Note: the PDK is modified. The flow below ran on ASAP7 with modified .lib files, in which the cells' delays, pin capacitances and power were randomly rescaled. The results are therefore not those of the original ASAP7. The other PDK files (.lef, .gds, wire RC) are unchanged.

### src/rtl/prog_loader_pkg.sv
// prog_loader_pkg
// Definitions shared by the program loader and the CPU it feeds: default
// instruction word / address widths and the loader state encoding.
package prog_loader_pkg;

  localparam int DATA_W_DEF = 16;
  localparam int ADDR_W_DEF = 5;

  typedef enum logic [2:0] {
    ST_IDLE  = 3'd0,
    ST_LOAD  = 3'd1,
    ST_CKSUM = 3'd2,
    ST_READ  = 3'd3,
    ST_CMP   = 3'd4,
    ST_DONE  = 3'd5,
    ST_ERROR = 3'd6
  } state_t;

endpackage

### src/rtl/prog_loader_cksum_acc.sv
// cksum_acc
// Running sum modulo 2**DATA_W.
// Ports:
//   clk, reset   clock, async active-low reset
//   clr          synchronous clear (wins over en)
//   en           add din this cycle
//   din          word to accumulate
//   sum          registered sum
//   sum_next     value sum takes at the next edge
module cksum_acc
  import prog_loader_pkg::*;
#(
  parameter int DATA_W = DATA_W_DEF
) (
  input  logic              clk,
  input  logic              reset,
  input  logic              clr,
  input  logic              en,
  input  logic [DATA_W-1:0] din,
  output logic [DATA_W-1:0] sum,
  output logic [DATA_W-1:0] sum_next
);

  always_comb begin
    sum_next = sum;
    if (clr)
      sum_next = '0;
    else if (en)
      sum_next = sum + din;
  end

  always_ff @(posedge clk or negedge reset) begin
    if (!reset)
      sum <= '0;
    else
      sum <= sum_next;
  end

endmodule

### src/rtl/prog_loader.sv
// prog_loader
// Downloads a program into instruction memory over a valid/ready stream,
// takes a trailing checksum word, reads the memory back and compares sums.
// The CPU is held in reset until the program has been verified.
// Ports:
//   clk, reset            clock, async active-low reset
//   start                 pulse: begin download (IDLE/DONE/ERROR only)
//   in_valid/in_ready     beat handshake; in_data word, in_last final word
//   mem_we/addr/wdata     instruction memory write port (addr also reads)
//   mem_rdata             read data, one cycle after mem_addr
//   cpu_hold              keeps the CPU in reset
//   done / err            verified / failed
//   word_count            words loaded
//
// state | meaning
// IDLE  | waiting for start, CPU held
// LOAD  | accepting instruction beats, writing memory
// CKSUM | accepting the expected checksum word
// READ  | reading memory back, one address per cycle
// CMP   | last read data arrives; sums compared
// DONE  | program verified, CPU released
// ERROR | overflow or checksum mismatch, CPU held
module prog_loader
  import prog_loader_pkg::*;
#(
  parameter int DATA_W = DATA_W_DEF,
  parameter int ADDR_W = ADDR_W_DEF
) (
  input  logic              clk,
  input  logic              reset,
  input  logic              start,
  input  logic              in_valid,
  output logic              in_ready,
  input  logic [DATA_W-1:0] in_data,
  input  logic              in_last,
  output logic              mem_we,
  output logic [ADDR_W-1:0] mem_addr,
  output logic [DATA_W-1:0] mem_wdata,
  input  logic [DATA_W-1:0] mem_rdata,
  output logic              cpu_hold,
  output logic              done,
  output logic              err,
  output logic [ADDR_W:0]   word_count
);

  state_t            state, state_next;
  logic [ADDR_W-1:0] addr, addr_next;
  logic [ADDR_W:0]   wc_next;
  logic [DATA_W-1:0] exp_sum, exp_next;
  logic              rd_pending, rd_pending_next;
  logic              acc_clr, wr_acc_en;
  logic [DATA_W-1:0] wr_sum, wr_sum_next;
  logic [DATA_W-1:0] rd_sum, rd_sum_next;

  cksum_acc #(.DATA_W(DATA_W)) u_wr_acc (
    .clk      (clk),
    .reset    (reset),
    .clr      (acc_clr),
    .en       (wr_acc_en),
    .din      (in_data),
    .sum      (wr_sum),
    .sum_next (wr_sum_next)
  );

  // Read data lags the address by one cycle, hence the delayed enable.
  cksum_acc #(.DATA_W(DATA_W)) u_rd_acc (
    .clk      (clk),
    .reset    (reset),
    .clr      (acc_clr),
    .en       (rd_pending),
    .din      (mem_rdata),
    .sum      (rd_sum),
    .sum_next (rd_sum_next)
  );

  always_ff @(posedge clk or negedge reset) begin
    if (!reset) begin
      state      <= ST_IDLE;
      addr       <= '0;
      word_count <= '0;
      exp_sum    <= '0;
      rd_pending <= 1'b0;
    end else begin
      state      <= state_next;
      addr       <= addr_next;
      word_count <= wc_next;
      exp_sum    <= exp_next;
      rd_pending <= rd_pending_next;
    end
  end

  always_comb begin
    state_next      = state;
    addr_next       = addr;
    wc_next         = word_count;
    exp_next        = exp_sum;
    rd_pending_next = 1'b0;
    acc_clr         = 1'b0;
    wr_acc_en       = 1'b0;
    mem_we          = 1'b0;
    mem_addr        = addr;
    mem_wdata       = in_data;

    case (state)
      ST_IDLE, ST_DONE, ST_ERROR: begin
        if (start) begin
          state_next = ST_LOAD;
          addr_next  = '0;
          wc_next    = '0;
          exp_next   = '0;
          acc_clr    = 1'b1;
        end
      end
      ST_LOAD: begin
        if (in_valid) begin
          mem_we    = 1'b1;
          wr_acc_en = 1'b1;
          addr_next = addr + 1'b1;
          wc_next   = word_count + 1'b1;
          if (in_last)
            state_next = ST_CKSUM;
          else if (&addr)
            state_next = ST_ERROR;  // memory full and more words coming
        end
      end
      ST_CKSUM: begin
        if (in_valid) begin
          exp_next   = in_data;
          addr_next  = '0;
          state_next = ST_READ;
        end
      end
      ST_READ: begin
        rd_pending_next = 1'b1;
        addr_next       = addr + 1'b1;
        if ({1'b0, addr} == word_count - 1'b1)
          state_next = ST_CMP;
      end
      ST_CMP: begin
        // rd_sum_next already includes the final read word. Matching the
        // write-side sum as well catches memory that stored a bad word.
        if (rd_sum_next == exp_sum && rd_sum_next == wr_sum)
          state_next = ST_DONE;
        else
          state_next = ST_ERROR;
      end
      default: state_next = ST_IDLE;
    endcase
  end

  assign in_ready = (state == ST_LOAD) || (state == ST_CKSUM);
  assign done     = (state == ST_DONE);
  assign err      = (state == ST_ERROR);
  assign cpu_hold = (state != ST_DONE);

endmodule

### config.mk
export PLATFORM = asap7
export DESIGN_NAME = prog_loader
export DESIGN_NICKNAME = d
export VERILOG_FILES = /design/src/rtl/prog_loader_pkg.sv /design/src/rtl/prog_loader_cksum_acc.sv /design/src/rtl/prog_loader.sv
export SDC_FILE = /design/constraint.sdc
export NUM_CORES = 1
export LEC_CHECK = 0
export ABC_AREA = 0
export BUFFER_PORTS_ARGS = -buffer_cell BUFx2_ASAP7_75t_R
export CAP_MARGIN = 10
export CORE_MARGIN = 1
export CORE_UTILIZATION = 50
export CORNER = TC
export CTS_BUF_LIST = BUFx8_ASAP7_75t_R
export DETAILED_ROUTE_END_ITERATION = 12
export PLACE_DENSITY_LB_ADDON = 0.2
export RECOVER_POWER = 100
export SYNTH_ARGS = -nofsm -noshare
export SYNTH_HDL_FRONTEND = slang
export SYNTH_SLANG_ARGS = --single-unit
export TC_NLDM_LIB_FILES = /design/modified/asap7sc7p5t_AO_RVT_TT_nldm_211120.lib /design/modified/asap7sc7p5t_INVBUF_RVT_TT_nldm_220122.lib /design/modified/asap7sc7p5t_OA_RVT_TT_nldm_211120.lib /design/modified/asap7sc7p5t_SIMPLE_RVT_TT_nldm_211120.lib /design/modified/asap7sc7p5t_SEQ_RVT_TT_nldm_220123.lib
### constraint.sdc
# times in ps, capacitances in fF
create_clock -name clk -period 610 [get_ports clk]
set_input_delay 122 -clock clk [delete_from_list [all_inputs] [get_ports clk]]
set_output_delay 122 -clock clk [all_outputs]
set_load 1 [all_outputs]
### asap7_excerpts/config.mk
# Excerpt of asap7/config.mk
# A value set with ?= is a default, which the design's own settings replace.
export DONT_USE_CELLS          = *x1p*_ASAP7* *xp*_ASAP7*
export DONT_USE_CELLS          += SDF* ICG*
export IO_PLACER_H             ?= M4
export IO_PLACER_V             ?= M5
export PLACE_DENSITY ?= 0.60
export MIN_ROUTING_LAYER       ?= M2
export MIN_CLK_ROUTING_LAYER   ?= M4
export MAX_ROUTING_LAYER       ?= M7
### asap7_excerpts/tech.lef
# Excerpt of asap7/lef/asap7_tech_1x_201209.lef
LAYER M2
  TYPE ROUTING ;
  DIRECTION HORIZONTAL ;
  WIDTH 0.018 ;
  PITCH 0.045 0.036 ;
END M2
LAYER M3
  TYPE ROUTING ;
  DIRECTION VERTICAL ;
  PITCH 0.036 ;
  WIDTH 0.018 ;
END M3
LAYER M4
  TYPE ROUTING ;
  DIRECTION HORIZONTAL ;
  PITCH 0.048 ;
  WIDTH 0.024 ;
END M4
LAYER M5
  TYPE ROUTING ;
  DIRECTION VERTICAL ;
  PITCH 0.048 ;
  WIDTH 0.024 ;
END M5
LAYER M6
  TYPE ROUTING ;
  DIRECTION HORIZONTAL ;
  PITCH 0.064 ;
  WIDTH 0.032 ;
END M6
LAYER M7
  TYPE ROUTING ;
  DIRECTION VERTICAL ;
  PITCH 0.064 ;
  WIDTH 0.032 ;
  TYPE ROUTING ;
  DIRECTION VERTICAL ;
END M7
# Excerpt of asap7/lef/asap7sc7p5t_28_R_1x_220121a.lef
SITE asap7sc7p5t
  CLASS CORE ;
  SIZE 0.054 BY 0.270 ;
END asap7sc7p5t
### asap7_excerpts/setRC.tcl
# Excerpt of asap7/setRC.tcl
# Resistance in kohm and capacitance in fF, per um of wire. Final timing uses extracted values instead.
set_layer_rc -layer M2 -resistance 4.62311E-02 -capacitance 1.84542E-01
set_layer_rc -layer M3 -resistance 3.63251E-02 -capacitance 1.53955E-01
set_layer_rc -layer M4 -resistance 2.03083E-02 -capacitance 1.89434E-01
set_layer_rc -layer M5 -resistance 1.93005E-02 -capacitance 1.71593E-01
set_layer_rc -layer M6 -resistance 1.18619E-02 -capacitance 1.76146E-01
set_layer_rc -layer M7 -resistance 1.25311E-02 -capacitance 1.47030E-01
set_wire_rc -signal -resistance 3.23151E-02 -capacitance 1.73323E-01
set_wire_rc -clock -resistance 5.13971E-02 -capacitance 1.44549E-01
### asap7_excerpts/modified/cells.lib
/* modified .lib: these are not the original PDK's values */
/* An excerpt, not the whole library; the values are the modified ones that the flow read. Cells:
   for some kinds of gate, the type with the most total area after synthesis (run 1). Some cells of
   the worst setup path after synthesis (run 1) are included. Delay tables are given for some arcs
   of that path, cut to the rows and columns near its slews and loads. Of an arc's conditions, only
   those that set its delay on the path are kept. The other tables are samples, cut to their first
   index points. All files have the units and conditions of the first. Other cells, attributes and
   tables are omitted. */
/* /design/modified/asap7sc7p5t_AO_RVT_TT_nldm_211120.lib (modified) */
library (asap7sc7p5t_AO_RVT_TT_nldm_211120) {
  delay_model : table_lookup;
  capacitive_load_unit (1,ff);
  leakage_power_unit : "1pW";
  time_unit : "1ps";
  voltage_unit : "1V";
  input_threshold_pct_fall : 50;
  input_threshold_pct_rise : 50;
  nom_voltage : 0.7;
  output_threshold_pct_fall : 50;
  output_threshold_pct_rise : 50;
  slew_lower_threshold_pct_fall : 10;
  slew_lower_threshold_pct_rise : 10;
  slew_upper_threshold_pct_fall : 90;
  slew_upper_threshold_pct_rise : 90;
  lu_table_template (delay_template_7x7_x1) {
    variable_1 : input_net_transition;
    variable_2 : total_output_net_capacitance;
  }
  cell (AO21x1_ASAP7_75t_R) {
    area : 0.08748;
    leakage_power () {
      value : 190.493;
    }
    pin (Y) {
      direction : output;
      function : "(A1 * A2) + (B)";
      max_capacitance : 46.08;
      timing () {
        related_pin : "A2";
        timing_sense : positive_unate;
        timing_type : combinational;
        cell_fall (delay_template_7x7_x1) {
          index_1 ("10, 20");
          index_2 ("0.72, 1.44");
          values ( \
            "21.3369, 24.5081", \
            "24.5055, 27.6679" \
          );
        }
      }
    }
    pin (A1) {
      direction : input;
      capacitance : 0.561585;
    }
    pin (A2) {
      direction : input;
      capacitance : 0.57572;
    }
    pin (B) {
      direction : input;
      capacitance : 0.576444;
    }
  }
}
/* /design/modified/asap7sc7p5t_OA_RVT_TT_nldm_211120.lib (modified) */
library (asap7sc7p5t_OA_RVT_TT_nldm_211120) {
  lu_table_template (delay_template_7x7_x1) {
    variable_1 : input_net_transition;
    variable_2 : total_output_net_capacitance;
  }
  cell (OAI21x1_ASAP7_75t_R) {
    area : 0.11664;
    leakage_power () {
      value : 158.296;
    }
    pin (Y) {
      direction : output;
      function : "(!A1 * !A2) + (!B)";
      max_capacitance : 46.08;
      timing () {
        related_pin : "A1";
        timing_sense : negative_unate;
        timing_type : combinational;
        cell_rise (delay_template_7x7_x1) {
          index_1 ("5, 10");
          index_2 ("0.72, 1.44");
          values ( \
            "9.91834, 12.6541", \
            "11.3747, 14.1379" \
          );
        }
      }
    }
    pin (A1) {
      direction : input;
      capacitance : 1.60186;
    }
    pin (A2) {
      direction : input;
      capacitance : 1.3716;
    }
    pin (B) {
      direction : input;
      capacitance : 1.80099;
    }
  }
}
/* /design/modified/asap7sc7p5t_SIMPLE_RVT_TT_nldm_211120.lib (modified) */
library (asap7sc7p5t_SIMPLE_RVT_TT_nldm_211120) {
  lu_table_template (delay_template_7x7_x1) {
    variable_1 : input_net_transition;
    variable_2 : total_output_net_capacitance;
  }
  cell (FAx1_ASAP7_75t_R) {
    area : 0.20412;
    pin (CON) {
      direction : output;
      function : "(!A * !B) + (!A * !CI) + (!B * !CI)";
      max_capacitance : 46.08;
      timing () {
        related_pin : "CI";
        timing_sense : negative_unate;
        timing_type : combinational;
        when : "(A * !B)";
        cell_fall (delay_template_7x7_x1) {
          index_1 ("5, 10");
          index_2 ("1.44, 2.88");
          values ( \
            "13.4252, 19.5492", \
            "14.6495, 20.7788" \
          );
        }
      }
    }
    pin (SN) {
      direction : output;
      function : "(A * B * !CI) + (A * !B * CI) + (!A * B * CI) + (!A * !B * !CI)";
      max_capacitance : 46.08;
    }
    pin (A) {
      direction : input;
      capacitance : 2.06446;
    }
    pin (B) {
      direction : input;
      capacitance : 2.25628;
    }
    pin (CI) {
      direction : input;
      capacitance : 1.68874;
    }
  }
  cell (NAND2x2_ASAP7_75t_R) {
    area : 0.1458;
    pin (Y) {
      direction : output;
      function : "(!A) + (!B)";
      max_capacitance : 92.16;
      timing () {
        related_pin : "A";
        timing_sense : negative_unate;
        timing_type : combinational;
        cell_rise (delay_template_7x7_x1) {
          index_1 ("10, 20, 40");
          index_2 ("1.44, 2.88");
          values ( \
            "12.3615, 15.4461", \
            "16.1155, 19.2507", \
            "21.8261, 26.0419" \
          );
        }
      }
    }
    pin (A) {
      direction : input;
      capacitance : 2.13348;
    }
    pin (B) {
      direction : input;
      capacitance : 2.26387;
    }
  }
  cell (XNOR2x2_ASAP7_75t_R) {
    area : 0.16038;
    leakage_power () {
      value : 212.883;
    }
    pin (Y) {
      direction : output;
      function : "(A * B) + (!A * !B)";
      max_capacitance : 92.16;
      timing () {
        related_pin : "A";
        timing_sense : positive_unate;
        timing_type : combinational;
        when : "B";
        cell_rise (delay_template_7x7_x1) {
          index_1 ("5, 10");
          index_2 ("1.44, 2.88, 5.76");
          values ( \
            "14.7471, 17.2359, 21.5099", \
            "15.5247, 18.0131, 22.288" \
          );
        }
      }
    }
    pin (A) {
      direction : input;
      capacitance : 1.11855;
    }
    pin (B) {
      direction : input;
      capacitance : 1.0814;
    }
  }
}
/* /design/modified/asap7sc7p5t_SEQ_RVT_TT_nldm_220123.lib (modified) */
library (asap7sc7p5t_SEQ_RVT_TT_nldm_220123) {
  lu_table_template (delay_template_7x7) {
    variable_1 : input_net_transition;
    variable_2 : total_output_net_capacitance;
  }
  power_lut_template (passive_power_template_7x1) {
    variable_1 : input_transition_time;
  }
  cell (DFFASRHQNx1_ASAP7_75t_R) {
    area : 0.37908;
    leakage_power () {
      value : 334.724;
    }
    pin (QN) {
      direction : output;
      function : "IQN";
      max_capacitance : 46.08;
      timing () {
        related_pin : "CLK";
        timing_sense : non_unate;
        timing_type : rising_edge;
        cell_rise (delay_template_7x7) {
          index_1 ("5, 10");
          index_2 ("0.72, 1.44, 2.88");
          values ( \
            "36.9259, 40.6603, 46.8012", \
            "38.1677, 41.9008, 48.0459" \
          );
        }
      }
    }
    pin (CLK) {
      direction : input;
      capacitance : 0.629543;
      internal_power () {
        when : "(!D * !RESETN * !SETN * !QN)";
        rise_power (passive_power_template_7x1) {
          index_1 ("5, 10, 20");
          values ( \
            "0.363139, 0.359187, 0.35255" \
          );
        }
      }
    }
    pin (D) {
      direction : input;
      capacitance : 0.763883;
    }
    pin (RESETN) {
      direction : input;
      capacitance : 1.00611;
    }
    pin (SETN) {
      direction : input;
      capacitance : 1.46805;
    }
    ff (IQN,IQNN) {
      clear : "!SETN";
      clocked_on : "CLK";
      next_state : "!D";
      preset : "!RESETN";
    }
  }
}
The following results are with the modified .lib, not the original.
After elaboration in Yosys (flattened, before gate mapping)
Cells that the tools add are included.
{"block": "word_totals", "reg_bits": 63, "output_inout_bits": 32}
{"block": "op_classes", "addsub": 5, "mux": 27, "n_reduce_logical": 13, "eq_ne": 15}
{"operator": "16-bit two-way mux", "n": 6}
{"operator": "16-bit adder", "n": 2}
{"operator": "16-bit equality test", "n": 2}
{"operator": "16-bit case mux with 2 select lines", "n": 1}
{"operator": "5-bit case mux with 4 select lines", "n": 1}
{"operator": "3-bit two-way mux", "n": 6}
{"operator": "5-bit two-way mux", "n": 3}
{"operator": "3-bit case mux with 5 select lines", "n": 1}
{"operator": "6-bit two-way mux", "n": 2}
{"operator": "6-bit case mux with 2 select lines", "n": 1}
{"operator": "5-bit AND reduction", "n": 2}
{"operator": "3-bit equality test (second input constant)", "n": 3}
{"operator": "2-bit inequality test (second input constant)", "n": 4}
{"operator": "6-bit by 1-bit adder with 6-bit output (second input constant)", "n": 1}
{"operator": "3-bit by 2-bit equality test with 1-bit output (second input constant)", "n": 2}
{"operator": "5-bit by 6-bit equality test with 1-bit output", "n": 1}
{"operator": "3-bit inequality test (second input constant)", "n": 2}
{"operator": "3-bit AND reduction", "n": 2}
{"operator": "2-bit nonzero test", "n": 3}
{"operator": "6-bit by 1-bit subtractor with 6-bit output (second input constant)", "n": 1}
{"operator": "5-bit by 1-bit adder with 5-bit output (second input constant)", "n": 1}
{"operator": "1-bit two-way mux", "n": 5}
{"operator": "4-bit AND reduction", "n": 1}
{"operator": "4-bit nonzero test", "n": 1}
{"operator": "6 further kinds", "n": 6}

Depth between registers and ports, before layout
Gate-level depths: netlist (run 1).
{"block": "logic_depth", "depth_word": 8, "depth_mapped": 15, "ltp_nobuf": 15}

Modules after synthesis
A second synthesis (run 1) with hierarchy kept.
{"block": "unflattened", "cells_unflattened": 690, "area_unflattened_um2": 87.713}
{"module": "cksum_acc", "cells_per_inst": 211, "n_inst": 2, "area_each_um2": 26.827}
{"module": "prog_loader", "cells_per_inst": 268, "n_inst": 1, "area_each_um2": 34.059}

Worst setup path before layout (run 1)
No wires, ideal clock.
{"block": "synth_timing", "kind": "input-to-reg", "from": "in mem_rdata[0]", "to": "reg state[0]", "setup_slack_ps": 133.2, "arrival_time_ps": 460.8, "path_buffers": 0, "path_stages": 12, "required_time_ps": 594.1, "cell_sequence": "AND2x2 > FAx1 > MAJx2 > AOI211x1 > OA21x2 > AO21x1 > AO211x2 > XNOR2x2 > AO21x1 > AO211x2 > OR4x1 > NAND2x2"}
{"block": "synth_via", "elab_chain_cells": 7, "elab_cells_between_ends": 8}
{"item": "start, declared", "line": "prog_loader.sv:39", "text": "input logic [DATA_W-1:0] mem_rdata,"}
{"item": "16-bit adder *", "line": "prog_loader_cksum_acc.sv:29", "text": "sum_next = sum + din;"}
{"item": "16-bit two-way mux *", "line": "prog_loader_cksum_acc.sv:28", "text": "else if (en)"}
{"item": "16-bit two-way mux *", "line": "prog_loader_cksum_acc.sv:26", "text": "if (clr)"}
{"item": "16-bit equality test", "line": "prog_loader.sv:142", "text": "if (rd_sum_next == exp_sum && rd_sum_next == wr_sum)"}
{"item": "1-bit logical AND *", "line": "prog_loader.sv:142"}
{"item": "2-bit two-way mux *", "line": "prog_loader.sv:142"}
{"item": "3-bit case mux with 5 select lines *", "line": "prog_loader.sv:104", "text": "case (state)"}
{"item": "end signal, assigned", "line": "prog_loader.sv:84", "text": "state <= state_next;"}
{"item": "end, declared", "line": "prog_loader.sv:46", "text": "state_t state, state_next;"}
Mark *: on every way between the ends. The rest lies on a longest branch, timed or not.
A chain may end at the register's enable or synchronous reset.

Worst setup path in the final report (run 1)
{"block": "layout_timing", "from": "reg state[1]", "to": "reg state[0]"}
{"block": "layout_via", "elab_chain_cells": 8, "elab_cells_between_ends": 21}
{"item": "3-bit equality test or 3-bit logical NOT (tied branches)", "line": "prog_loader.sv:104"}
{"item": "3-bit OR reduction *", "line": "prog_loader.sv:104"}
{"item": "1-bit two-way mux *", "line": "prog_loader.sv:104"}
{"item": "16-bit two-way mux *", "line": "prog_loader_cksum_acc.sv:26"}
{"item": "named net rd_sum_next[15]", "line": "prog_loader.sv:53", "text": "logic [DATA_W-1:0] rd_sum, rd_sum_next;"}
{"item": "16-bit equality test", "line": "prog_loader.sv:142"}
{"item": "1-bit logical AND *", "line": "prog_loader.sv:142"}
{"item": "2-bit two-way mux *", "line": "prog_loader.sv:142"}
{"item": "3-bit case mux with 5 select lines *", "line": "prog_loader.sv:104"}
The timed path passes the listed nets; every way through them passes the cells marked *.

Cells and area after synthesis (run 1), for the excerpt's cell types
{"cell_type": "DFFASRHQNx1", "n": 63, "total_area_um2": 23.882}
{"cell_type": "XNOR2x2", "n": 37, "total_area_um2": 5.934}
{"cell_type": "AO21x1", "n": 56, "total_area_um2": 4.899}
{"cell_type": "OAI21x1", "n": 39, "total_area_um2": 4.549}
{"cell_type": "FAx1", "n": 4, "total_area_um2": 0.816}
{"cell_type": "NAND2x2", "n": 1, "total_area_um2": 0.146}
{"cell_type": "types not in the excerpt (38)", "n": 501, "total_area_um2": 48.085}
{"cell_type": "total", "n": 701, "total_area_um2": 88.311}

Slew, load and delay along the worst setup path after synthesis (run 1)
No wires, ideal clock.
{"block": "synth_path_start", "kind": "input-to-reg", "port_arrival_ps": 122.0}
{"cell_type": "AND2x2", "arc": "A->Y", "edge_in_out": "rise->rise", "in_slew_ps": 0.0, "fanout": 1, "load_fF": 1.69, "arc_delay_ps": 11.0, "t_out_ps": 133.0}
{"cell_type": "FAx1", "arc": "CI->CON", "edge_in_out": "rise->fall", "in_slew_ps": 7.5, "fanout": 2, "load_fF": 2.24, "arc_delay_ps": 17.4, "t_out_ps": 150.5}
{"cell_type": "MAJx2", "arc": "B->Y", "edge_in_out": "fall->fall", "in_slew_ps": 29.9, "fanout": 2, "load_fF": 1.97, "arc_delay_ps": 27.2, "t_out_ps": 177.7}
{"cell_type": "AOI211x1", "arc": "B->Y", "edge_in_out": "fall->rise", "in_slew_ps": 10.4, "fanout": 6, "load_fF": 6.98, "arc_delay_ps": 53.3, "t_out_ps": 231.0}
{"cell_type": "OA21x2", "arc": "A2->Y", "edge_in_out": "rise->rise", "in_slew_ps": 101.6, "fanout": 5, "load_fF": 3.55, "arc_delay_ps": 43.6, "t_out_ps": 274.6}
{"cell_type": "[... 2 more ...]"}
{"cell_type": "XNOR2x2", "arc": "B->Y", "edge_in_out": "rise->fall", "in_slew_ps": 12.4, "fanout": 3, "load_fF": 2.67, "arc_delay_ps": 26.0, "t_out_ps": 364.0}
{"cell_type": "AO21x1", "arc": "A2->Y", "edge_in_out": "fall->fall", "in_slew_ps": 10.7, "fanout": 1, "load_fF": 0.91, "arc_delay_ps": 22.4, "t_out_ps": 386.4}
{"cell_type": "AO211x2", "arc": "A1->Y", "edge_in_out": "fall->fall", "in_slew_ps": 11.7, "fanout": 2, "load_fF": 1.43, "arc_delay_ps": 26.6, "t_out_ps": 413.0}
{"cell_type": "OR4x1", "arc": "A->Y", "edge_in_out": "fall->fall", "in_slew_ps": 11.2, "fanout": 1, "load_fF": 2.05, "arc_delay_ps": 33.3, "t_out_ps": 446.3}
{"cell_type": "NAND2x2", "arc": "A->Y", "edge_in_out": "fall->rise", "in_slew_ps": 19.5, "fanout": 1, "load_fF": 0.76, "arc_delay_ps": 14.5, "t_out_ps": 460.8}
{"block": "synth_path_end", "arrival_time_ps": 460.8, "required_time_ps": 594.1, "setup_slack_ps": 133.2}

The following results are with the modified .lib, not the original.
==> impl_results.html, run 1 <==
<table>
<tr><th>Metric</th><th>Value</th></tr>
<tr><th colspan="2">Worst setup path</th></tr>
<tr><td>Reg-to-reg endpoint</td><td>state[0]</td></tr>
<tr><td>Capture point of the worst path</td><td>state[0]</td></tr>
<tr><td>CP required</td><td>635 ps</td></tr>
<tr><td>Critical path class</td><td>reg -&gt; reg</td></tr>
<tr><td>Data arrival time of the critical path</td><td>540 ps</td></tr>
<tr><td>Kind of start point of the critical path</td><td>flip-flop</td></tr>
<tr><td>R2r setup slk</td><td>96 ps</td></tr>
<tr><td>Endpoint type of the worst setup path</td><td>flip-flop</td></tr>
<tr><td>Timing startpoint of the critical path</td><td>state[1]</td></tr>
<tr><td>Depth of the most critical reg-to-reg path</td><td>11</td></tr>
<tr><td>Peak fanout along the critical path</td><td>30</td></tr>
<tr><td>Worst r2r src</td><td>state[1]</td></tr>
<tr><th colspan="2">STA</th></tr>
<tr><td>Period utilisation layout</td><td>between 80% and 90%</td></tr>
<tr><td>Clock tree skew after final layout</td><td>2.681 ps</td></tr>
<tr><td>Max frequency</td><td>1945 MHz</td></tr>
<tr><td>Final Hold Violating Endpoints</td><td>0</td></tr>
<tr><td>Post-layout minimum cycle time</td><td>approximately 500 ps</td></tr>
<tr><td>Setup TNS</td><td>0 ps</td></tr>
<tr><td>RSZ-0062 raised after global routing</td><td>no</td></tr>
<tr><td>Max-slew headroom</td><td>37.53%</td></tr>
<tr><td>Hold_ws</td><td>54.52 ps</td></tr>
<tr><td>Final setup vio count</td><td>0</td></tr>
<tr><td>Number of pins exceeding their max-slew limit in the final report</td><td>0</td></tr>
<tr><td>Pin slew with the least headroom to its limit</td><td>199.9 ps</td></tr>
<tr><th colspan="2">CTS</th></tr>
<tr><td>Clock tree from TritonCTS</td><td>done</td></tr>
<tr><td>Clk Tree Root Cell</td><td>BUFx8_ASAP7_75t_R</td></tr>
<tr><td>Post-cts sizing count</td><td>0</td></tr>
<tr><td>Number of H-tree branching levels</td><td>3</td></tr>
<tr><td>CTS clock-pin slew for the worst setup and hold paths</td><td>12 ps</td></tr>
<tr><td>Maximum clock path buffer count</td><td>2</td></tr>
<tr><td>Source-to-sink clock delay at the later pin of the worst-skew pair</td><td>between 30 and 40 ps</td></tr>
<tr><td>Number of CTS-inserted buffers</td><td>9</td></tr>
<tr><td>Cts-stage hold buffer count</td><td>0</td></tr>
<tr><td>Number of sinks driven by the clock tree</td><td>between 60 and 70</td></tr>
<tr><td>Post-CTS Setup Bufs</td><td>0</td></tr>
<tr><th colspan="2">Drt</th></tr>
<tr><td>Antenna-violating nets left</td><td>0</td></tr>
<tr><td>Wl on M2</td><td>729 µm</td></tr>
<tr><td>Detailed-route DRC error count</td><td>0</td></tr>
<tr><td>Number of iterations in the first detailed-routing pass</td><td>4</td></tr>
<tr><td>Mean routed wirelength per cell</td><td>2.088 µm</td></tr>
<tr><td>Routed length on M3</td><td>936 µm</td></tr>
<tr><td>Total Wirelength</td><td>1896 µm</td></tr>
<tr><td>Total number of vias</td><td>between 6k and 7k</td></tr>
<tr><td>Highest layer used for signal routing</td><td>M5</td></tr>
<tr><td>Number of vias per cell</td><td>7.607</td></tr>
<tr><td>DR WL M4</td><td>152 µm</td></tr>
<tr><td>Starting DRC count in detailed routing</td><td>211</td></tr>
<tr><th colspan="2">Power and ir drop</th></tr>
<tr><td>Leakage power figure</td><td>approximately 81 nW</td></tr>
<tr><td>Areal power density over the cells</td><td>13400 nW/µm²</td></tr>
<tr><td>Sequential cell fraction of total power</td><td>26.2%</td></tr>
<tr><td>Net switching component of the power</td><td>0.0006073 W</td></tr>
<tr><td>Share of power burned in the clock network</td><td>11.4%</td></tr>
<tr><td>Sw Ratio</td><td>46.07%</td></tr>
<tr><td>Worst supply voltage drop on vdd</td><td>~3.2 mV</td></tr>
<tr><td>Share of total power in combinational logic</td><td>between 60% and 70%</td></tr>
<tr><td>Internal power contribution</td><td>0.0007109 W</td></tr>
<tr><th colspan="2">Yosys</th></tr>
<tr><td>Commonest register cell after synthesis</td><td>DFFASRHQNx1_ASAP7_75t_R</td></tr>
<tr><td>Syn Inst Count</td><td>701</td></tr>
<tr><td>Yosys top cell area share</td><td>between 20% and 30%</td></tr>
<tr><td>Cell area after synthesis</td><td>about 88 µm²</td></tr>
<tr><td>Mean post-synth cell area</td><td>0.1260 µm²</td></tr>
<tr><td>Total of warnings raised by yosys</td><td>1</td></tr>
<tr><td>Area leader, netlist</td><td>DFFASRHQNx1_ASAP7_75t_R</td></tr>
<tr><td>FFs w/ async S/R, synth</td><td>100.0%</td></tr>
<tr><td>Count of state elements after synthesis</td><td>63</td></tr>
<tr><td>Number of distinct library cells after synthesis</td><td>44</td></tr>
<tr><td>Portion of the post-synthesis area used by sequential elements</td><td>27.04%</td></tr>
<tr><td>Biggest area contributors in the synthesized netlist</td><td>DFFASRHQNx1_ASAP7_75t_R, XNOR2x2_ASAP7_75t_R, AO21x1_ASAP7_75t_R, OAI21x1_ASAP7_75t_R, AND2x2_ASAP7_75t_R</td></tr>
<tr><th colspan="2">Floorplan</th></tr>
<tr><td>Core Area</td><td>171.5 µm²</td></tr>
<tr><td>Floorplan die width</td><td>~15 µm</td></tr>
<tr><td>Area of the die</td><td>between 200 and 250 µm²</td></tr>
<tr><td>I/O Pins</td><td>69</td></tr>
<tr><td>Die boundary height</td><td>15.29 µm</td></tr>
<tr><td>Number of rows in the core area</td><td>48</td></tr>
<tr><td>Effective utilization at floorplan</td><td>51.51%</td></tr>
<tr><th colspan="2">Outcome</th></tr>
<tr><td>Status</td><td>complete, no violations</td></tr>
<tr><th colspan="2">Global route</th></tr>
<tr><td>All-layer global routing usage</td><td>~10%</td></tr>
<tr><td>Global-route wire length before repair</td><td>3015 µm</td></tr>
<tr><td>Pin count of the biggest net entering global routing</td><td>45</td></tr>
<tr><td>Number of global-route vias before repair</td><td>between 6k and 7k</td></tr>
<tr><td>Congestion Overflow GR</td><td>0</td></tr>
<tr><th colspan="2">Placed design</th></tr>
<tr><td># placed instances</td><td>892</td></tr>
<tr><td>Detailed Place HPWL</td><td>1450 µm</td></tr>
<tr><td>I/O Buffers</td><td>68</td></tr>
<tr><td>Routability cong.</td><td>0.5829</td></tr>
<tr><th colspan="2">Final layout</th></tr>
<tr><td>Share of final-layout standard cells stronger than drive strength 1</td><td>36.33%</td></tr>
<tr><td>Number of inserted filler cells in the final layout</td><td>between 900 and 1k</td></tr>
<tr><td>Leading cell types in the layout, fill and taps excluded</td><td>INVx1_ASAP7_75t_R, BUFx2_ASAP7_75t_R, DFFASRHQNx1_ASAP7_75t_R, TIEHIx1_ASAP7_75t_R, AO21x1_ASAP7_75t_R</td></tr>
<tr><td>Most common cell after layout, fill and taps aside</td><td>INVx1_ASAP7_75t_R</td></tr>
<tr><td>Nets@finish</td><td>848</td></tr>
<tr><td>Final Instance Count excl. Fillers</td><td>~910</td></tr>
<tr><td>Antenna diode instance count</td><td>0</td></tr>
<tr><td>Synth-to-layout area growth</td><td>11.38%</td></tr>
<tr><td>Area used by multi-input combinational logic</td><td>57.33 µm²</td></tr>
<tr><td>Seq. cell area</td><td>23.88 µm²</td></tr>
<tr><th colspan="2">Hold path</th></tr>
<tr><td>Worst min path class</td><td>reg -&gt; reg</td></tr>
<tr><th colspan="2">Job</th></tr>
<tr><td>Total of max-cap violations</td><td>0</td></tr>
</table>
## power by group through the flow
| stage | registers [W] | clock network, W | logic [W] |
|---|---|---|---|
| 2_1_floorplan | 0.000323 | 0 | 0.000762 |
| 3_3_place_gp | 0.000346 | 0 | 0.000810 |
| 3_5_place_dp | 0.000347 | 0 | 0.000819 |
| 4_1_cts | 0.000345 | 0.000151 | 0.000822 |
| 5_1_grt | 0.000349 | 0.000156 | 0.000856 |
| 6_report | 0.000345 | 0.000150 | 0.000823 |
## cells in the mapped netlist (7+ instances only)
cell and count:
AOI21x1_ASAP7_75t_R 11, AO21x1_ASAP7_75t_R 56, OR3x1_ASAP7_75t_R 39, NAND2x1_ASAP7_75t_R 38
BUFx2_ASAP7_75t_R 37, MAJx2_ASAP7_75t_R 18, DFFASRHQNx1_ASAP7_75t_R 63, OR4x1_ASAP7_75t_R 15
OR5x1_ASAP7_75t_R 8, OA21x2_ASAP7_75t_R 34, INVx1_ASAP7_75t_R 78, AO31x2_ASAP7_75t_R 8
NOR2x1_ASAP7_75t_R 19, XNOR2x2_ASAP7_75t_R 37, OA211x2_ASAP7_75t_R 24, NOR3x1_ASAP7_75t_R 10
AND4x1_ASAP7_75t_R 7, AND2x2_ASAP7_75t_R 46, AND3x1_ASAP7_75t_R 34, OR2x2_ASAP7_75t_R 12
OAI21x1_ASAP7_75t_R 39
## worst min path at each step
stage / from / to / slack [ps] / depth (start not counted)
floorplan: mem_addr[2] / mem_addr[2] / 51 / 1
global placement: mem_addr[2] / mem_addr[2] / 55 / 1
detailed placement: mem_addr[2] / mem_addr[2] / 55 / 1
CTS: mem_addr[2] / mem_addr[2] / 55 / 1
global route: mem_addr[2] / mem_addr[2] / 57 / 1
finish: mem_addr[2] / mem_addr[2] / 55 / 1
## through the flow
step	util, %	total power (W)	instance area [µm²]	setup slack [ps]
2_1_floorplan	-	0.001085	91.02	133.2
3_3_place_gp	56.10	0.001156	96.18	98.26
6_report	57.36	0.001318	98.36	95.85
4_1_cts	57.42	0.001318	98.44	134.7
5_1_grt	57.36	0.001361	98.36	83.91
3_5_place_dp	56.10	0.001166	96.18	93.99
## worst max-delay path, cell delays in order (launching register included)
cell and delay (ps):
DFFASRHQNx1_ASAP7_75t_R 72, INVx1_ASAP7_75t_R 37, OR3x1_ASAP7_75t_R 40, AOI21x1_ASAP7_75t_R 63, BUFx2_ASAP7_75t_R 67, AOI21x1_ASAP7_75t_R 31
NAND3x1_ASAP7_75t_R 29, NOR3x1_ASAP7_75t_R 19, OA22x2_ASAP7_75t_R 27, OR5x1_ASAP7_75t_R 37, OR4x1_ASAP7_75t_R 39, NAND2x2_ASAP7_75t_R 15
## area by class of cell
type                            instances  area share (%)
Timing Repair Buffer                   75           5.588
Inverter                               85           3.899
Multi-Input combinational cell        510           58.29
Clock inverter                          6          0.5188
Sequential cell                        63           24.28
Clock buffer                           10           1.779
Tie cell                               63           2.802
Tap cell                               96           2.846
## flip-flops by register name, indices dropped and copies added, names as in the netlist
name / count
u_rd_acc.sum: 16
word_count: 6
state: 3
rd_pending: 1
exp_sum: 16
mem_addr: 5
u_wr_acc.sum: 16
## cells by family (layout without fill, tap and decap cells)
logic type      count (synthesis)  count (layout)  synth area share, %
buf+inv                       127             176                7.991
simple gates                  236             236                25.43
compound gates                208             208                27.89
other cells                     1              63              0.04953
flops                          63              63                27.04
fa+ha+maj                      22              22                3.599
xor+xnor                       44              44                8.007
## routing by layer
| metal | track usage, % | vias up |
|---|---|---|
| M7 | 0 | - |
| M6 | 0 | 0 |
| M4 | 1.864 | 65 |
| M1 | - | 2588 |
| M3 | 19.92 | 413 |
| M5 | 3.915 | 0 |
| M2 | 23.68 | 3841 |
Note: power is estimated with default switching activity, not from simulation.
==> inputs of run 2 (changes only) <==
==> constraint.sdc (replaced) <==
# times in ps, capacitances in fF
create_clock -name clk -period 430 [get_ports clk]
set_input_delay 86 -clock clk [delete_from_list [all_inputs] [get_ports clk]]
set_output_delay 86 -clock clk [all_outputs]
set_load 1 [all_outputs]
The following results are with the modified .lib, not the original.
==> run 2 against run 1 <==
  * Total power increased by 47%
  * Worst setup slack got worse by 72 ps
  * Global-route usage increased by 0.10 points
==> impl_results.html, run 2 (synthesis gave the netlist of run 1 again) <==
<table>
<tr><th>Metric</th><th>Value</th></tr>
<tr><th colspan="2">STA</th></tr>
<tr><td>Max frequency</td><td>2464 MHz</td></tr>
<tr><td>Period utilisation layout</td><td>94.39%</td></tr>
<tr><td>Final Hold Violating Endpoints</td><td>0</td></tr>
<tr><td>RSZ-0062 raised after global routing</td><td>no</td></tr>
<tr><td>Final setup vio count</td><td>0</td></tr>
<tr><td>Pin slew with the least headroom to its limit</td><td>298.0 ps</td></tr>
<tr><td>Max-slew headroom</td><td>6.883%</td></tr>
<tr><td>Post-layout minimum cycle time</td><td>405.9 ps</td></tr>
<tr><td>Number of pins exceeding their max-slew limit in the final report</td><td>0</td></tr>
<tr><td>Clock tree skew after final layout</td><td>~2.6 ps</td></tr>
<tr><th colspan="2">Worst setup path</th></tr>
<tr><td>CP required</td><td>456 ps</td></tr>
<tr><td>Endpoint type of the worst setup path</td><td>flip-flop</td></tr>
<tr><td>R2r setup slk</td><td>24 ps</td></tr>
<tr><td>Data arrival time of the critical path</td><td>432 ps</td></tr>
<tr><td>Kind of start point of the critical path</td><td>flip-flop</td></tr>
<tr><td>Critical path class</td><td>reg -&gt; reg</td></tr>
<tr><td>Peak fanout along the critical path</td><td>9</td></tr>
<tr><th colspan="2">CTS</th></tr>
<tr><td>Number of H-tree branching levels</td><td>3</td></tr>
<tr><td>CTS clock-pin slew for the worst setup and hold paths</td><td>12 ps</td></tr>
<tr><td>Cts-stage hold buffer count</td><td>0</td></tr>
<tr><td>Source-to-sink clock delay at the later pin of the worst-skew pair</td><td>39 ps</td></tr>
<tr><td>Post-CTS Setup Bufs</td><td>0</td></tr>
<tr><td>Maximum clock path buffer count</td><td>2</td></tr>
<tr><td>Number of sinks driven by the clock tree</td><td>63</td></tr>
<tr><td>Post-cts sizing count</td><td>0</td></tr>
<tr><td>Clock tree from TritonCTS</td><td>done</td></tr>
<tr><td>Number of CTS-inserted buffers</td><td>9</td></tr>
<tr><td>Clk Tree Root Cell</td><td>BUFx8_ASAP7_75t_R</td></tr>
<tr><th colspan="2">Drt</th></tr>
<tr><td>Total Wirelength</td><td>1928 µm</td></tr>
<tr><td>Detailed-route DRC error count</td><td>0</td></tr>
<tr><td>Starting DRC count in detailed routing</td><td>120</td></tr>
<tr><td>Number of vias per cell</td><td>7.494</td></tr>
<tr><td>Antenna-violating nets left</td><td>0</td></tr>
<tr><td>Number of iterations in the first detailed-routing pass</td><td>4</td></tr>
<tr><td>Total number of vias</td><td>7007</td></tr>
<tr><td>Mean routed wirelength per cell</td><td>between 2 and 2.5 µm</td></tr>
<tr><th colspan="2">Final layout</th></tr>
<tr><td>Antenna diode instance count</td><td>0</td></tr>
<tr><td>Final Instance Count excl. Fillers</td><td>935</td></tr>
<tr><td>Top Registers</td><td>exp_sum (16), u_rd_acc.sum (16), u_wr_acc.sum (16)</td></tr>
<tr><td>Leading cell types in the layout, fill and taps excluded</td><td>BUFx2_ASAP7_75t_R, INVx1_ASAP7_75t_R, DFFASRHQNx1_ASAP7_75t_R, TIEHIx1_ASAP7_75t_R, AO21x1_ASAP7_75t_R</td></tr>
<tr><td>Most common cell after layout, fill and taps aside</td><td>BUFx2_ASAP7_75t_R</td></tr>
<tr><td>Synth-to-layout area growth</td><td>14.08%</td></tr>
<tr><td>Share of final-layout standard cells stronger than drive strength 1</td><td>between 30% and 40%</td></tr>
<tr><td>Number of inserted filler cells in the final layout</td><td>around 960</td></tr>
<tr><td>Nets@finish</td><td>slightly below 900</td></tr>
<tr><th colspan="2">Power and ir drop</th></tr>
<tr><td>Sw Ratio</td><td>45.02%</td></tr>
<tr><td>Leakage power figure</td><td>85.25 nW</td></tr>
<tr><td>Internal power contribution</td><td>0.001062 W</td></tr>
<tr><td>Areal power density over the cells</td><td>19170 nW/µm²</td></tr>
<tr><td>Sequential cell fraction of total power</td><td>24.8%</td></tr>
<tr><td>Share of power burned in the clock network</td><td>11.1%</td></tr>
<tr><td>Net switching component of the power</td><td>0.0008696 W</td></tr>
<tr><td>Worst supply voltage drop on vdd</td><td>between 4 and 5 mV</td></tr>
<tr><td>Sum of internal, switching and leakage power</td><td>0.001931 W</td></tr>
<tr><td>Share of total power in combinational logic</td><td>64.1%</td></tr>
<tr><th colspan="2">Global route</th></tr>
<tr><td>Routing usage on M2</td><td>23.39%</td></tr>
<tr><td>All-layer global routing usage</td><td>a little over 10%</td></tr>
<tr><td>M4 routing resource usage after global routing</td><td>2.223%</td></tr>
<tr><td>Busiest layer in global routing</td><td>M2</td></tr>
<tr><td>Global-route wire length before repair</td><td>3054 µm</td></tr>
<tr><td>Congestion Overflow GR</td><td>0</td></tr>
<tr><td>Number of global-route vias before repair</td><td>around 6.4k</td></tr>
<tr><td>Routing usage on M3</td><td>about a fifth</td></tr>
<tr><td>Pin count of the biggest net entering global routing</td><td>64</td></tr>
<tr><th colspan="2">Job</th></tr>
<tr><td>Total of max-cap violations</td><td>0</td></tr>
<tr><th colspan="2">Outcome</th></tr>
<tr><td>Status</td><td>complete, no violations</td></tr>
<tr><th colspan="2">Floorplan</th></tr>
<tr><td>Area of the die</td><td>233.8 µm²</td></tr>
<tr><td>Effective utilization at floorplan</td><td>51.51%</td></tr>
<tr><td>Die boundary height</td><td>15.29 µm</td></tr>
<tr><td>Floorplan die width</td><td>15.29 µm</td></tr>
<tr><td>I/O Pins</td><td>69</td></tr>
<tr><td>Number of rows in the core area</td><td>48</td></tr>
<tr><td>Core Area</td><td>171.5 µm²</td></tr>
<tr><th colspan="2">Placed design</th></tr>
<tr><td>Detailed Place HPWL</td><td>1491 µm</td></tr>
<tr><td># placed instances</td><td>between 900 and 1k</td></tr>
<tr><td>Routability cong.</td><td>0.5801</td></tr>
<tr><td>I/O Buffers</td><td>68</td></tr>
<tr><th colspan="2">Hold path</th></tr>
<tr><td>Worst min path class</td><td>reg -&gt; reg</td></tr>
</table>
-- run 2: per-stage QoR --
| stage | TNS [ps] | hold WS [ps] | setup slack, ps | area [µm²] | utilization [%] |
|---|---|---|---|---|---|
| after global placement | 0 | 55.90 | 1.067 | 98.87 | 57.66 |
| after global routing | 0 | 56.83 | 14.29 | 100.7 | 58.76 |
| final | 0 | 55.16 | 24.12 | 100.7 | 58.76 |
| after CTS | 0 | 56.01 | 29.13 | 101.1 | 58.96 |
| after detailed placement | -1.331 | 56.19 | -1.331 | 98.87 | 57.66 |
| after floorplan | -3.743 | 51.47 | -3.743 | 91.08 | - |
-- run 2: path summary, 6_finish.rpt --
check	start	endpoint	cells after the start
worst max-delay path	state[0]	state[0]	11
worst min-delay path	mem_addr[2]	mem_addr[2]	1
worst max register to register	state[0]	state[0]	11
worst min register to register	mem_addr[2]	mem_addr[2]	1
max in group asynchronous	reset	u_rd_acc.sum[11]	1
min in group asynchronous	reset	mem_addr[1]	1
-- run 2: power by group through the flow --
| stage | Combinational, W | Sequential [W] | Clock (W) |
|---|---|---|---|
| after global placement | 0.00123 | 0.000479 | 0 |
| after floorplan | 0.00108 | 0.000458 | 0 |
| final | 0.00124 | 0.000479 | 0.000214 |
| after CTS | 0.00124 | 0.000478 | 0.000216 |
| after detailed placement | 0.00124 | 0.000482 | 0 |
| after global routing | 0.00128 | 0.000485 | 0.000222 |
-- run 2: layer usage --
layer / routed length (µm) / vias to the layer above / share of wire (%)
M1: - / 2643 / -
M2: 729 / 3935 / 38
M3: 980 / 373 / 51
M4: 164 / 56 / 8.5
M5: 54 / 0 / 2.8
M6: 0 / 0 / 0
M7: 0 / - / 0
-- run 2: area by class of cell --
class	count	area (µm²)	area share (%)
Multi-Input combinational cell	510	57.37	56.95
Sequential cell	63	23.88	23.70
Timing Repair Buffer	103	7.873	7.815
Inverter	85	3.835	3.806
Tap cell	96	2.799	2.779
Tie cell	63	2.756	2.735
Clock buffer	11	1.925	1.910
Clock inverter	4	0.3062	0.3039
-- run 2: critical path, cell delays in order, from the launching register on --
cell	delay (ps)
DFFASRHQNx1_ASAP7_75t_R	70
OR3x1_ASAP7_75t_R	34
AOI21x1_ASAP7_75t_R	26
BUFx2_ASAP7_75t_R	29
AO21x1_ASAP7_75t_R	36
OR4x1_ASAP7_75t_R	33
OA22x2_ASAP7_75t_R	26
OR4x1_ASAP7_75t_R	33
AO31x2_ASAP7_75t_R	23
AO211x2_ASAP7_75t_R	26
OR4x1_ASAP7_75t_R	39
NAND2x2_ASAP7_75t_R	14
==> inputs of run 3 (changes only) <==
--- a/config.mk
+++ b/config.mk
@@ -17,5 +17,7 @@
 export RECOVER_POWER = 100
 export SYNTH_ARGS = -nofsm -noshare
 export SYNTH_HDL_FRONTEND = slang
+export SYNTH_HIERARCHICAL = 1
+export SYNTH_MINIMUM_KEEP_SIZE = 0
 export SYNTH_SLANG_ARGS = --single-unit
 export TC_NLDM_LIB_FILES = /design/modified/asap7sc7p5t_AO_RVT_TT_nldm_211120.lib /design/modified/asap7sc7p5t_INVBUF_RVT_TT_nldm_220122.lib /design/modified/asap7sc7p5t_OA_RVT_TT_nldm_211120.lib /design/modified/asap7sc7p5t_SIMPLE_RVT_TT_nldm_211120.lib /design/modified/asap7sc7p5t_SEQ_RVT_TT_nldm_220123.lib
The following results are with the modified .lib, not the original.
==> run 3 against run 2 <==
  * Sequential cell count unchanged
  * Cell count down 1.6%
  * Sequential share of layout area up 0.32 points
  * Critical endpoint unchanged
  * Largest cell class unchanged
  * Critical path type unchanged
  * Highest routed layer unchanged
  * Clock power down 14%
==> impl_results.html, run 3 <==
<table>
<tr><th>Metric</th><th>Value</th></tr>
<tr><th colspan="2">Outcome</th></tr>
<tr><td>Status</td><td>complete, no violations</td></tr>
<tr><th colspan="2">CTS</th></tr>
<tr><td>Source-to-sink clock delay at the later pin of the worst-skew pair</td><td>approximately 38 ps</td></tr>
<tr><td>Number of H-tree branching levels</td><td>3</td></tr>
<tr><td>Clock tree from TritonCTS</td><td>done</td></tr>
<tr><td>Clk Tree Root Cell</td><td>BUFx8_ASAP7_75t_R</td></tr>
<tr><td>Number of sinks driven by the clock tree</td><td>63</td></tr>
<tr><td>Cts-stage hold buffer count</td><td>0</td></tr>
<tr><td>Post-cts sizing count</td><td>0</td></tr>
<tr><td>Post-CTS Setup Bufs</td><td>0</td></tr>
<tr><td>CTS clock-pin slew for the worst setup and hold paths</td><td>10 ps</td></tr>
<tr><td>Maximum clock path buffer count</td><td>2</td></tr>
<tr><td>Number of CTS-inserted buffers</td><td>9</td></tr>
<tr><th colspan="2">Drt</th></tr>
<tr><td>Antenna-violating nets left</td><td>0</td></tr>
<tr><td>Starting DRC count in detailed routing</td><td>178</td></tr>
<tr><td>Mean routed wirelength per cell</td><td>1.978 µm</td></tr>
<tr><td>Total number of vias</td><td>6636</td></tr>
<tr><td>Number of iterations in the first detailed-routing pass</td><td>4</td></tr>
<tr><td>DR WL M4</td><td>128 µm</td></tr>
<tr><td>Detailed-route DRC error count</td><td>0</td></tr>
<tr><td>Routed length on M3</td><td>922 µm</td></tr>
<tr><td>Total Wirelength</td><td>1820 µm</td></tr>
<tr><td>Number of vias per cell</td><td>7.213</td></tr>
<tr><td>Wl on M2</td><td>714 µm</td></tr>
<tr><th colspan="2">Worst setup path</th></tr>
<tr><td>Crit-path slowest cell</td><td>DFFASRHQNx1_ASAP7_75t_R</td></tr>
<tr><td>Endpoint type of the worst setup path</td><td>flip-flop</td></tr>
<tr><td>Peak fanout along the critical path</td><td>3</td></tr>
<tr><td>Kind of start point of the critical path</td><td>flip-flop</td></tr>
<tr><td>Critical path class</td><td>reg -&gt; reg</td></tr>
<tr><td>Worst r2r src</td><td>u_rd_acc/sum[7]</td></tr>
<tr><td>Depth of the most critical reg-to-reg path</td><td>13</td></tr>
<tr><td>CP Cell Sequence</td><td>INVx5, OA211x2, OR2x2, AO21x1, AO32x1, OA211x2, OR4x1, NAND2x1, AND3x1, OA211x2, AND5x1, AO21x1, AO31x2</td></tr>
<tr><td>R2r setup slk</td><td>21 ps</td></tr>
<tr><td>Critical Path Max Stage Delay</td><td>54 ps</td></tr>
<tr><td>Worst path most repeated cell</td><td>OA211x2_ASAP7_75t_R</td></tr>
<tr><td>Crit path buf inv count</td><td>1</td></tr>
<tr><td>Family with the most delay on the worst path</td><td>compound AO/OA/AOI/OAI gates</td></tr>
<tr><td>Data arrival time of the critical path</td><td>between 400 and 500 ps</td></tr>
<tr><td>Reg-to-reg endpoint</td><td>state[0]</td></tr>
<tr><td>CP required</td><td>454 ps</td></tr>
<tr><th colspan="2">Yosys</th></tr>
<tr><td>Syn Inst Count</td><td>about 690</td></tr>
<tr><td>Total of warnings raised by yosys</td><td>34</td></tr>
<tr><td>Cell area after synthesis</td><td>87.67 µm²</td></tr>
<tr><td>Mean post-synth cell area</td><td>0.1272 µm²</td></tr>
<tr><th colspan="2">STA</th></tr>
<tr><td>Clock tree skew after final layout</td><td>2.153 ps</td></tr>
<tr><td>Pin slew with the least headroom to its limit</td><td>approximately 160 ps</td></tr>
<tr><td>Period utilisation layout</td><td>95.19%</td></tr>
<tr><td>Post-layout minimum cycle time</td><td>roughly 410 ps</td></tr>
<tr><td>Number of pins exceeding their max-slew limit in the final report</td><td>0</td></tr>
<tr><td>Max frequency</td><td>2443 MHz</td></tr>
<tr><td>RSZ-0062 raised after global routing</td><td>no</td></tr>
<tr><td>Final setup vio count</td><td>0</td></tr>
<tr><td>Final Hold Violating Endpoints</td><td>0</td></tr>
<tr><td>Max-slew headroom</td><td>51.23%</td></tr>
<tr><td>Hold_ws</td><td>62.52 ps</td></tr>
<tr><th colspan="2">Floorplan</th></tr>
<tr><td>Die boundary height</td><td>15.24 µm</td></tr>
<tr><td>Area of the die</td><td>232.3 µm²</td></tr>
<tr><td>I/O Pins</td><td>69</td></tr>
<tr><td>Effective utilization at floorplan</td><td>about half</td></tr>
<tr><td>Core Area</td><td>about 170 µm²</td></tr>
<tr><td>Floorplan die width</td><td>15.24 µm</td></tr>
<tr><td>Number of rows in the core area</td><td>48</td></tr>
<tr><th colspan="2">Placed design</th></tr>
<tr><td>I/O Buffers</td><td>68</td></tr>
<tr><td>Routability cong.</td><td>0.6094</td></tr>
<tr><td>Detailed Place HPWL</td><td>1462 µm</td></tr>
<tr><td>Post-place instance area</td><td>97.88 µm²</td></tr>
<tr><th colspan="2">Global route</th></tr>
<tr><td>Congestion Overflow GR</td><td>0</td></tr>
<tr><td>Pin count of the biggest net entering global routing</td><td>39</td></tr>
<tr><td>Global-route wire length before repair</td><td>a little under 3000 µm</td></tr>
<tr><td>Number of global-route vias before repair</td><td>6241</td></tr>
<tr><td>All-layer global routing usage</td><td>9.755%</td></tr>
<tr><th colspan="2">Job</th></tr>
<tr><td>Total of max-cap violations</td><td>0</td></tr>
<tr><th colspan="2">Power and ir drop</th></tr>
<tr><td>Areal power density over the cells</td><td>16300 nW/µm²</td></tr>
<tr><td>Internal power contribution</td><td>0.0009164 W</td></tr>
<tr><td>Share of power burned in the clock network</td><td>11.3%</td></tr>
<tr><td>Sw Ratio</td><td>around 43%</td></tr>
<tr><td>Worst supply voltage drop on vdd</td><td>4.475 mV</td></tr>
<tr><td>Leakage power figure</td><td>87.07 nW</td></tr>
<tr><td>Sequential cell fraction of total power</td><td>roughly a quarter</td></tr>
<tr><td>Net switching component of the power</td><td>0.0007042 W</td></tr>
<tr><td>Share of total power in combinational logic</td><td>64.2%</td></tr>
<tr><td>Sum of internal, switching and leakage power</td><td>0.001621 W</td></tr>
<tr><th colspan="2">Final layout</th></tr>
<tr><td>Antenna diode instance count</td><td>0</td></tr>
<tr><td>Final standard cell utilization of the core</td><td>58.22%</td></tr>
<tr><td>Total non-filler cell area in the finished layout</td><td>just under 100 µm²</td></tr>
<tr><td>Synth-to-layout area growth</td><td>13.40%</td></tr>
<tr><td>Leading cell types in the layout, fill and taps excluded</td><td>INVx1_ASAP7_75t_R, BUFx2_ASAP7_75t_R, AND3x1_ASAP7_75t_R</td></tr>
<tr><td>Share of final-layout standard cells stronger than drive strength 1</td><td>40.78%</td></tr>
<tr><td>Top Registers</td><td>exp_sum (16), u_rd_acc/sum (16), u_wr_acc/sum (16)</td></tr>
<tr><td>Most common cell after layout, fill and taps aside</td><td>INVx1_ASAP7_75t_R</td></tr>
<tr><td>Nets@finish</td><td>860</td></tr>
<tr><th colspan="2">Hold path</th></tr>
<tr><td>Worst min path class</td><td>reg -&gt; reg</td></tr>
<tr><td>Endpoint of the worst hold-timing path</td><td>u_rd_acc/sum[15]</td></tr>
<tr><td>HP Start</td><td>u_rd_acc/sum[15]</td></tr>
<tr><td>Hold path cells</td><td>2</td></tr>
</table>
==> run 3: cell count changes in the layout (fill, tap and decap cells not counted), sizes merged, moves of 6 or more <==
| cell | previous run | this run |
|---|---|---|
| NAND2 | 39 | 20 |
| OR3 | 39 | 20 |
| AND2 | 46 | 62 |
| NOR2 | 19 | 9 |
| AOI21 | 11 | 22 |
| OR4 | 15 | 4 |
| OAI21 | 39 | 15 |
| OA211 | 24 | 14 |
| XOR2 | 6 | 15 |
| XNOR2 | 38 | 53 |
| OA21 | 34 | 24 |
| BUF | 114 | 106 |
| AO21 | 57 | 63 |
| AND3 | 34 | 65 |
==> run 3: how the worst max path moves through the flow <==
stage / from / end / slack [ps] / depth (start not counted)
floorplan: mem_rdata[7] / state[0] / -0.1 / 13
global placement: mem_rdata[7] / state[0] / -2 / 13
detailed placement: mem_rdata[4] / state[0] / -4 / 14
CTS: u_rd_acc/sum[2] / state[0] / 22 / 14
global route: u_rd_acc/sum[2] / state[0] / 10 / 15
finish: u_rd_acc/sum[7] / state[0] / 21 / 13
==> run 3: worst min-delay path, stage by stage (launching register included) <==
cell and delay (ps):
DFFASRHQNx1_ASAP7_75t_R 40, OR4x1_ASAP7_75t_R 15, NAND2x1_ASAP7_75t_R 15
==> run 3: power by group through the flow <==
stage	Sequential, W	Clock, W	Combinational (W)
3_3_place_gp	0.000398	0	0.00103
3_5_place_dp	0.000400	0	0.00104
5_1_grt	0.000401	0.000191	0.00108
6_report	0.000396	0.000184	0.00104
2_1_floorplan	0.000389	0	0.000920
4_1_cts	0.000397	0.000185	0.00105
==> run 3: area by class of cell <==
cell class,count,area (µm²)
fill,925,71.34
multi-input combinational,498,56.56
sequential,63,23.88
timing repair buffer,97,7.363
inverter,89,4.214
tap,96,2.799
tie,63,2.756
clock buffer,9,1.575
clock inverter,5,0.2770
==> run 3: stage by stage <==
| stage | std cells | setup TNS [ps] | setup slack (ps) |
|---|---|---|---|
| 4_1_cts | 920 | 0 | 21.60 |
| 6_report | 920 | 0 | 20.67 |
| 2_1_floorplan | 749 | -0.1244 | -0.1244 |
| 5_1_grt | 920 | 0 | 10.16 |
| 3_5_place_dp | 906 | -4.317 | -4.317 |
| 3_3_place_gp | 906 | -2.356 | -2.356 |
==> run 3: layer usage <==
layer / part of all wire (%) / track usage (%)
M7: 0 / 0
M5: 3.0 / 2.949
M2: 39 / 22.30
M6: 0 / 0
M3: 51 / 20.33
M4: 7.0 / 1.769
